$ cat config.mk
export PLATFORM = ihp-sg13g2
export DESIGN_NAME = instr_fetch
export DESIGN_NICKNAME = d
export VERILOG_FILES = /design/src/rtl/instr_fetch.sv
export SDC_FILE = /design/constraint.sdc
export NUM_CORES = 1
export LEC_CHECK = 0
export BUFFER_PORTS_ARGS = -buffer_cell sg13g2_buf_4
export CAP_MARGIN = 10
export CORE_MARGIN = 20
export CORE_UTILIZATION = 30
export DETAILED_ROUTE_END_ITERATION = 8
export SLEW_MARGIN = 20
export SYNTH_ARGS = -nofsm -noshare
export SYNTH_HDL_FRONTEND = slang
export SYNTH_SLANG_ARGS = --single-unit
$ cat constraint.sdc
create_clock -name clk_i -period 3.25 [get_ports clk_i]
set_clock_uncertainty 0.15 [all_clocks]
set_input_delay 0.4875 -clock clk_i [delete_from_list [all_inputs] [get_ports clk_i]]
set_output_delay 0.4875 -clock clk_i [all_outputs]
set_load 0.01 [all_outputs]
$ cat src/rtl/instr_fetch.sv
`default_nettype none
// ============================================================================
//  Module      : instr_fetch
//  Description : Instruction fetch stage sitting directly after the program
//                counter. Issues one instruction-memory read at a time over a
//                req/ack handshake, steps the PC on each completed read and
//                buffers fetched words in a small queue toward the decoder
//                (valid/ready). A jump redirect from execute reloads the PC,
//                flushes the queue and discards any read still in flight.
//  Revision    : 1.0 - initial release
// ----------------------------------------------------------------------------
//  Ports
//   clk_i            rising-edge clock
//   reset_i          asynchronous active-high reset (shared with the PC)
//   pc_addr_i        current program counter value
//   pc_in_o          PC load value (= redirect_addr_i)
//   pc_load_o        PC load strobe
//   pc_inc_o         PC increment strobe
//   mem_req_o        memory read request (registered)
//   mem_addr_o       memory read address (registered, stable while requesting)
//   mem_ack_i        one-cycle pulse: mem_rdata_i valid, request complete
//   mem_rdata_i      memory read data
//   instr_o          queue head instruction
//   instr_pc_o       address of the queue head instruction
//   instr_valid_o    queue non-empty
//   instr_ready_i    decoder accepts the head this cycle
//   redirect_i       jump taken: flush and restart at redirect_addr_i
//   redirect_addr_i  jump target
// ============================================================================
module instr_fetch #(
   parameter int WIDTH = 16,
   parameter int DEPTH = 2
) (
   input  logic             clk_i,
   input  logic             reset_i,
   input  logic [WIDTH-1:0] pc_addr_i,
   output logic [WIDTH-1:0] pc_in_o,
   output logic             pc_load_o,
   output logic             pc_inc_o,
   output logic             mem_req_o,
   output logic [WIDTH-1:0] mem_addr_o,
   input  logic             mem_ack_i,
   input  logic [WIDTH-1:0] mem_rdata_i,
   output logic [WIDTH-1:0] instr_o,
   output logic [WIDTH-1:0] instr_pc_o,
   output logic             instr_valid_o,
   input  logic             instr_ready_i,
   input  logic             redirect_i,
   input  logic [WIDTH-1:0] redirect_addr_i
);

   localparam int PTR_W = $clog2(DEPTH);
   localparam int CNT_W = PTR_W + 1;
   localparam logic [CNT_W-1:0] FULL_CNT = CNT_W'(DEPTH);

   typedef enum logic [1:0] {
      ST_IDLE = 2'd0,
      ST_REQ  = 2'd1,
      ST_DROP = 2'd2
   } state_t;

   state_t              state_q;
   logic                mem_req_q;
   logic [WIDTH-1:0]    mem_addr_q;

   logic [WIDTH-1:0]    data_q [DEPTH];
   logic [WIDTH-1:0]    addr_q [DEPTH];
   logic [PTR_W-1:0]    wr_ptr_q, wr_ptr_d;
   logic [PTR_W-1:0]    rd_ptr_q, rd_ptr_d;
   logic [CNT_W-1:0]    count_q,  count_d;

   logic                push_w;
   logic                pop_w;

   // A completed read is kept only if it belongs to the live request stream;
   // an ack landing together with a redirect is thrown away.
   assign push_w = (state_q == ST_REQ) && mem_ack_i && !redirect_i;
   assign pop_w  = (count_q != '0) && instr_ready_i;

   // PC controls; suppressed while reset is held so the PC only sees reset.
   assign pc_in_o   = redirect_addr_i;
   assign pc_load_o = redirect_i && !reset_i;
   assign pc_inc_o  = push_w && !reset_i;

   assign mem_req_o     = mem_req_q;
   assign mem_addr_o    = mem_addr_q;
   assign instr_valid_o = (count_q != '0);
   assign instr_o       = data_q[rd_ptr_q];
   assign instr_pc_o    = addr_q[rd_ptr_q];

   // Queue bookkeeping; a redirect flush wins over any same-cycle push/pop.
   always_comb begin
      wr_ptr_d = wr_ptr_q;
      rd_ptr_d = rd_ptr_q;
      count_d  = count_q;
      if (redirect_i) begin
         wr_ptr_d = '0;
         rd_ptr_d = '0;
         count_d  = '0;
      end else begin
         if (push_w) begin
            wr_ptr_d = wr_ptr_q + PTR_W'(1);
         end
         if (pop_w) begin
            rd_ptr_d = rd_ptr_q + PTR_W'(1);
         end
         count_d = count_q + CNT_W'(push_w) - CNT_W'(pop_w);
      end
   end

   always_ff @(posedge clk_i or posedge reset_i) begin
      if (reset_i) begin
         wr_ptr_q <= '0;
         rd_ptr_q <= '0;
         count_q  <= '0;
         for (int i = 0; i < DEPTH; i++) begin
            data_q[i] <= '0;
            addr_q[i] <= '0;
         end
      end else begin
         wr_ptr_q <= wr_ptr_d;
         rd_ptr_q <= rd_ptr_d;
         count_q  <= count_d;
         if (push_w) begin
            data_q[wr_ptr_q] <= mem_rdata_i;
            addr_q[wr_ptr_q] <= mem_addr_q;
         end
      end
   end

   // Fetch FSM. Issuing only from IDLE with a free slot guarantees the queue
   // can never overflow, since at most one read is ever outstanding.
   always_ff @(posedge clk_i or posedge reset_i) begin
      if (reset_i) begin
         state_q    <= ST_IDLE;
         mem_req_q  <= 1'b0;
         mem_addr_q <= '0;
      end else begin
         case (state_q)
            ST_IDLE: begin
               if (!redirect_i && (count_q < FULL_CNT)) begin
                  state_q    <= ST_REQ;
                  mem_req_q  <= 1'b1;
                  mem_addr_q <= pc_addr_i;
               end
            end
            ST_REQ: begin
               if (mem_ack_i) begin
                  mem_req_q <= 1'b0;
                  state_q   <= ST_IDLE;
               end else if (redirect_i) begin
                  // Request cannot be withdrawn; wait for it and discard.
                  state_q <= ST_DROP;
               end
            end
            ST_DROP: begin
               if (mem_ack_i) begin
                  mem_req_q <= 1'b0;
                  state_q   <= ST_IDLE;
               end
            end
            default: begin
               state_q   <= ST_IDLE;
               mem_req_q <= 1'b0;
            end
         endcase
      end
   end

endmodule
`default_nettype wire
; After elaboration in Yosys (flattened, before gate mapping)
; Cells that the tools add are included.
[classes]
add_sub_neg = 4
n_lt_le_gt_ge = 4
n_eq_ne = 6
muxes = 23
bitwise = 2
reduce_logical = 17
[op_table]
columns = operator, count
row1 = $mux 16, 7
row2 = $bwmux 32, 2
row3 = $demux 16 s1, 1
row4 = $mux 2, 5
row5 = $logic_and 1x1->1, 7
row6 = $mux 1, 6
row7 = $pmux 2 s3, 1
row8 = $reduce_bool 2->1, 3
row9 = $ge 2x2->1 const B, 2
row10 = $ne 2x2->1 const B, 2
row11 = $not 1->2, 2
row12 = $reduce_and 2->1, 2
row13 = $ne 3x3->1 const B, 1
row14 = $reduce_and 3->1, 1
row15 = $add 1x1->1 const B, 2
row16 = $add 2x1->2, 1
row17 = $eq 2x1->1 const B, 1
row18 = $eq 2x2->1 const B, 1
row19 = $logic_not 1->1, 2
row20 = $logic_not 2->1, 1
row21 = $lt 2x1->1 const B, 1
row22 = $lt 2x2->1 const B, 1
row23 = $ne 2x1->1 const B, 1
row24 = $pmux 1 s2, 1
row25 = 2 further kinds, 2
[totals]
regBits = 87
inputBits = 53
output_inout_bits = 68
elab_cells = 66

; Longest topological paths before layout
; Gate-level depths: netlist of run 1.
[logic_depth]
depth_word = 6
depth_mapped = 6
mapped_depth_nobuf = 4

; Worst setup path before layout of run 1
; Ideal clock, no wire load.
[synth_timing]
path_kind = input to output
from = in reset_i
to = out pc_inc_o
t_arrival_ps = 2045
t_required_ps = 2612
setup_slack_ps = 568
path_stages = 2
n_path_buf = 0
path_cell_list = inv_1 -> and2_1
[synth_via]
elab_chain_cells = 2
[synth_lines]
columns = item, line
row1 = "start, declared", 35  ; input logic reset_i,
row2 = $logic_not 1->1 (no line), n/a
row3 = $logic_and 1x1->1, 83  ; assign pc_inc_o = push_w && !reset_i;
row4 = "end, declared", 39  ; output logic pc_inc_o,
; No other way between the ends.

; Worst setup path after layout of run 1
[layout_timing]
from = reg rd_ptr_q
to = out instr_o[6]
[layout_via]
elab_chain_cells = 4
[layout_lines]
columns = item, line
row1 = "start, declared", 69  ; logic [PTR_W-1:0] rd_ptr_q, rd_ptr_d;
row2 = "start signal, assigned", 122  ; rd_ptr_q <= rd_ptr_d;
row3 = $not 1->2 (not written as such), 88  ; assign instr_o = data_q[rd_ptr_q];
row4 = $mux 16 (not written as such) (3 in series), 88
row5 = "end, declared", 44  ; output logic [WIDTH-1:0] instr_o,
; No other way between the ends. The select of a mux whose other input is x is not followed.

==> reports/qor.yml, run 1 <==
route:
  wirelength_mm: 12.2
  initialDrtViolationCount: 59
  ant_nets: 0
  detail_route.vias_per_cell: 6.05
  detail_route.drc_violations: 0
  routed_wire_length_per_instance_um: 32.5
  vias: 2275
  firstDrtPassIters: 4
clock_tree:
  tritoncts: "built"
  cts-htree-levels: 4
  post_cts_setup_inserts: 0
  cts_buf_count: 17
  clk_pin_slew_ps: 30
  clkSinkCount: 87
  post_cts_resize_count: 0
  worst_skew_pair.late_latency_ps: 290
  clock_tree.buffer_depth: 2
  cts.root.buffer_cell: "buf_8"
  hold_buffers: 0
sta:
  worst_slew_margin_rel_pct: 89.7
  worst-slew-pin-transition_ps: 259
  final_period_minus_worst_setup_slack_ps: 2070
  final.hold.worst_slack_ps: 157
  period_share_pct: 63.8
  fanout_violations: 1
  finalMaxSlewViolations: 0
  hold_viol_final: 0
  finalSetupViolCount: 0
  setup_tns_ps: 0
  grt_setup_unrepaired: "false"
  maxClockFrequency_mhz: 482
floorplan:
  taps: 0
  chipWidth_um: 192
  design.die.area_mm2: 0.0370
  placementRows: 39
  die_h_um: 192
  initial_utilization_pct: 31.1
  io_pins: 121
  core-area_mm2: 0.0224
synthesis:
  yosysMostFrequentCell: "mux2_1"
  prevailing_post_synth_register_cell: "dfrbpq_1"
  syn-mean-instance-area_um2: 26.5
  synthesis.yosys.warnings: 1
  synth_sequential_area_ratio_pct: 61.1
  post_synthesis_instance_area_mm2: 0.00697
  synth_commonest_cells: "mux2_1, dfrbpq_1, buf_1, mux2_2"
  postSynthCellCount: 263
  post_synth_main_area_contributors: "dfrbpq_1, mux2_1, buf_1"
  synth_seq_cells: 87
  yosysTopAreaCell: "dfrbpq_1"
  synth_cell_type_count: 25
  synthDominantCellAreaShare_pct: 61.1
  postSynthNetCount: 316
setup_path:
  end_kind: "output pin"
  setup.worst_path.start_class: "flip-flop"
  startpoint: "rd_ptr_q"
  crit_path_max_fanout: 8
  cp.required_ps: 2610
  path_class: "reg2out"
  worst-endpoint-arrival_ps: 1440
  launching_point_of_the_worst_reg2reg_path: "state_q[0]"
cells_and_area:
  post_route_cells_drive_above_1_share_pct: 31.1
  final_nets: 422
  antenna_cells: 0
  synthToLayoutAreaGrowth_pct: 28.2
global_route:
  groute.usage.overall_pct: 4.67
  gr-total-overflow: 0
  grt_pass1_vias: 2616
  grt_max_degree: 17
  number_of_antenna_violations_at_the_first_check_in_global_routing: 0
  grt_first_pass_wirelength_mm: 18.9
power:
  total_leakage_power_nw: 920
  power_density_mw_per_mm2: 411
  vdd_ir_drop_max_v: 0.00267
  power_mw: 3.67
status:
  violations_in_the_final_reports: "fanout limit"
  run_status: "finished with violations"
flow_run:
  max_cap_viol_count: 0
place:
  place.port_buffers: 88
  place_congestion: 0.512
  hpwlAfterDp_mm: 9.53
hold_path:
  hold_path_startpoint: "mem_req_o"
  timing.hold.worst.class: "reg2reg"
flip-flops by register name, indices dropped and copies added (netlist names):
| name | flops |
|---|---|
| addr_q | 32 |
| count_q | 2 |
| data_q | 32 |
| mem_addr_o | 16 |
| mem_req_o | 1 |
| rd_ptr_q | 1 |
| state_q | 2 |
| wr_ptr_q | 1 |
per-layer routing:
layer   vias up  track usage [%]  wire [um]
Metal1     1201                -          -
Metal2     1058             10.9       6260
Metal3       16             8.06       5940
Metal4        0           0.0365         37
Metal5        -                0          0
worst max-delay path: stages (launching register included):
cell      delay [ps]
dfrbpq_1         320
buf_1            250
buf_1            270
mux2_1           220
buf_4             80
cell usage in the layout (no fill, tap or decap), drive strengths merged, types with 2 or more instances in the layout:
| master | instances |
|---|---|
| buf | 132 |
| nand3b | 2 |
| nor2b | 4 |
| nand2b | 2 |
| o21ai | 4 |
| a21oi | 2 |
| nand2 | 4 |
| nor2 | 6 |
| xnor2 | 2 |
| mux2 | 112 |
| dfrbpq | 87 |
| inv | 12 |
path summary, 6_finish.rpt:
| check | end | slack, ps | cells after the start |
|---|---|---|---|
| worst max-delay path | instr_o[6] | 1180 | 4 |
| min in group asynchronous | addr_q[18] | 380 | 2 |
| worst min-delay path | mem_req_o | 160 | 2 |
| max in group asynchronous | data_q[8] | 1670 | 6 |
| worst min register to register | mem_req_o | 160 | 2 |
| worst max register to register | addr_q[16] | 1540 | 6 |
cell type report:
cell class | instances | area [um^2]
Timing Repair Buffer | 115 | 1470
Clock inverter | 9 | 49.0
Clock buffer | 17 | 749
Sequential cell | 87 | 4260
Inverter | 3 | 16.3
Multi-Input combinational cell | 145 | 2390
Fill cell | 1326 | 13500
logic make-up after synthesis:
logic type,synth area share [%]
AOI/OAI and AO/OA,1.17
and+or+nand+nor,3.10
muxes,29.3
buffers and inverters,4.63
DFF,61.1
xor gates and xnor gates,0.625
per-stage QoR:
stage	instances	setup WS, ps	utilization [%]	instance area (um^2)
2_1_floorplan	263	568	-	6970
3_3_place_gp	350	1260	36.3	8140
3_5_place_dp	350	1190	36.3	8140
4_1_cts	376	1110	39.8	8940
5_1_grt	376	1050	39.8	8940
6_report	376	1180	39.8	8940
where the power goes:
group	switching, mW	internal, mW	total, mW
registers	0.112	1.85	1.96
logic	0.201	0.423	0.624
clock network	0.342	0.744	1.09
(Power assumes the default switching activity.)
==> run 2, diff against run 1 <==
ABC_AREA = 1   (was default)
clock period = 1.81 ns   (was 3.25 ns; I/O delays follow)
==> run 2 against run 1 <==
  * The flow still finishes with violations (fanout limit)
  * Global-route usage is 0.41 points higher
  * Clock power rose by 78%
  * Sequential share of layout area down 3.8 points
  * Non-clock buffer count increased by 49
  * Highest routed layer unchanged
==> reports/qor.yml, run 2 <==
sta:
  setup_tns_ps: 0
  hold_viol_final: 0
  worst_slew_margin_rel_pct: 90.8
  period_share_pct: 90.0
  finalSetupViolCount: 0
  worst-slew-pin-transition_ps: 231
  maxClockFrequency_mhz: 614
  fanout_violations: 1
  finalMaxSlewViolations: 0
  final.setup.worst_slack_ps: 181
  grt_setup_unrepaired: "false"
  final.hold.worst_slack_ps: 19.4
  final_period_minus_worst_setup_slack_ps: 1630
clock_tree:
  hold_buffers: 24
  tritoncts: "built"
  worst_skew_pair.late_latency_ps: 300
  clkSinkCount: 87
  post_cts_setup_inserts: 0
  post_cts_resize_count: 0
  cts-htree-levels: 4
  cts_buf_count: 17
  clock_tree.buffer_depth: 2
  clk_pin_slew_ps: 30
  cts.root.buffer_cell: "buf_8"
power:
  power.share.switching_pct: 23.5
  power.sequential.fraction_pct: 49.1
  total_leakage_power_nw: 941
  pwr-share-comb_pct: 27.3
  power_density_mw_per_mm2: 847
  intPower_mw: 6.28
  vdd_ir_drop_max_v: 0.0230
  part_of_the_total_power_dissipated_in_the_clock_network_pct: 23.6
  netSwitchingPower_mw: 1.93
cells_and_area:
  commonest_cells_after_routing_fill_and_taps_aside: "buf_4, dfrbpq_1, inv_1"
  finish.instance_area_mm2: 0.00970
  n_fill_cell: 1397
  post_route_cells_drive_above_1_share_pct: 25.6
  synthToLayoutAreaGrowth_pct: 33.6
  final_nets: 596
  antenna_cells: 0
  core_util_final_pct: 41.4
  layout_commonest_cell: "buf_4"
synthesis:
  synth_sequential_area_ratio_pct: 58.7
  prevailing_post_synth_register_cell: "dfrbpq_1"
  postSynthCellCount: 397
  compound_gate_fraction_of_synth_area_pct: 11.7
  post_synth_xor_area_fraction_pct: 0.200
  synthDominantCellAreaShare_pct: 58.7
  synth_seq_cells: 87
  synth_commonest_cells: "dfrbpq_1, nand2_1, a21oi_1, nor2_1, inv_1"
  post_synth_mux_area_share_pct: 8.00
  synth_cell_type_count: 22
  synth_comb_area_leader: "simple AND/OR/NAND/NOR gates"
  yosysTopAreaCell: "dfrbpq_1"
  yosysMostFrequentCell: "dfrbpq_1"
  postSynthNetCount: 450
  yosys.area_share.simple_pct: 12.1
  synthesis.yosys.warnings: 1
  syn-mean-instance-area_um2: 18.3
  post_synthesis_instance_area_mm2: 0.00726
  post_synth_main_area_contributors: "dfrbpq_1, mux2_1, a21oi_1"
place:
  placed_cell_area_mm2: 0.00850
  place.port_buffers: 88
  place_ws_ps: 301
  place_congestion: 0.555
  hpwlAfterDp_mm: 10.9
route:
  wl_metal2_mm: 7.61
  routed_wire_length_per_instance_um: 25.3
  wirelength_mm: 13.9
  metal3WireLength_mm: 6.18
  detail_route.vias_per_cell: 5.54
  vias: 3048
  wl_metal4_um: 131
  firstDrtPassIters: 4
  detail_route.drc_violations: 0
  initialDrtViolationCount: 128
  ant_nets: 0
floorplan:
  taps: 0
  initial_utilization_pct: 31.0
  die_h_um: 196
  placementRows: 40
  core-area_mm2: 0.0234
  chipWidth_um: 196
  design.die.area_mm2: 0.0382
  io_pins: 121
status:
  run_status: "finished with violations"
  violations_in_the_final_reports: "fanout limit"
setup_path:
  critPathBufInv: 4
  timing.critical_path.mode_cell: "buf_4"
  path_class: "in2out"
  cp.required_ps: 1390
  setup.worst_path.start_class: "input pin"
  timing.critical_path.slowest_cell_delay_ps: 360
  end_kind: "output pin"
  crit_path_max_fanout: 6
  critical_path.slowest_cell: "dlygate4sd3_1"
  crit_chain: "dlygate4sd3_1, buf_4, inv_1, nand3_1, nor2_1, buf_4"
  worst-endpoint-arrival_ps: 1210
  cp_top_family: "buffers and inverters"
global_route:
  grt_first_pass_wirelength_mm: 21.7
  groute.usage.overall_pct: 5.07
  gr-total-overflow: 0
  grt_max_degree: 17
  grt_pass1_vias: 3317
  number_of_antenna_violations_at_the_first_check_in_global_routing: 0
hold_path:
  timing.hold.worst.class: "in2reg"
flow_run:
  max_cap_viol_count: 0
==> run 2: cell count changes after synthesis, sizes merged, moves of 2 or more <==
cell,change
inv,+39
buf,+9
nand3b,-2
o21ai,+33
nor2,+48
mux2,-80
nand2,+42
nor2b,-2
a21oi,+49
nand3,+5
==> run 2: area by class of cell <==
type                       instances  area, um^2  area share, %
clock buffer                      17         749           7.72
clock inverter                     9        49.0          0.505
inverter                          42         232           2.39
multi-input combinational        231        2320           23.9
sequential                        87        4260           43.9
timing repair buffer             164        2090           21.5
==> run 2: final timing paths <==
kind | cells past startpoint | end | slack, ps | startpoint
worst min register to register | 2 | addr_q[23] | 140 | addr_q[23]
max in group asynchronous | 4 | mem_addr_o[8] | 950 | reset_i
worst max-delay path | 6 | pc_inc_o | 180 | redirect_i
min in group asynchronous | 2 | mem_addr_o[0] | 110 | reset_i
worst min-delay path | 3 | data_q[15] | 20 | mem_rdata_i[15]
worst max register to register | 6 | mem_addr_o[15] | 440 | count_q[1]
==> run 2: metrics by stage <==
stage	total power, mW	std cells
6_report	8.21	550
4_1_cts	8.32	549
3_5_place_dp	6.31	499
5_1_grt	8.66	550
2_1_floorplan	5.27	397
3_3_place_gp	6.24	499
==> run 2: kinds of logic after synthesis <==
| family | count (synthesis) |
|---|---|
| DFF | 87 |
| buffers and inverters | 79 |
| xor gates and xnor gates | 1 |
| and+or+nand+nor | 110 |
| muxes | 32 |
| AOI/OAI and AO/OA | 88 |
==> run 2: power groups by stage <==
stage | registers, mW | logic (mW) | clock network [mW]
floorplan | 4.01 | 1.26 | 0
global route | 4.10 | 2.51 | 2.05
detailed placement | 4.06 | 2.25 | 0
global placement | 4.04 | 2.21 | 0
CTS | 4.04 | 2.30 | 1.98
finish | 4.03 | 2.24 | 1.94
==> run 2: layer usage <==
metal,GRT usage (%),vias up,share of wire (%)
Metal1,-,1642,-
Metal2,12.4,1372,55
Metal3,8.29,34,44
Metal4,0.0694,0,0.94
Metal5,0,-,0
==> run 2: worst min-delay path: cells and delay by family <==
family	cells	cell delay (ps)
AOI/OAI and AO/OA	1	60
buffers and inverters	2	100
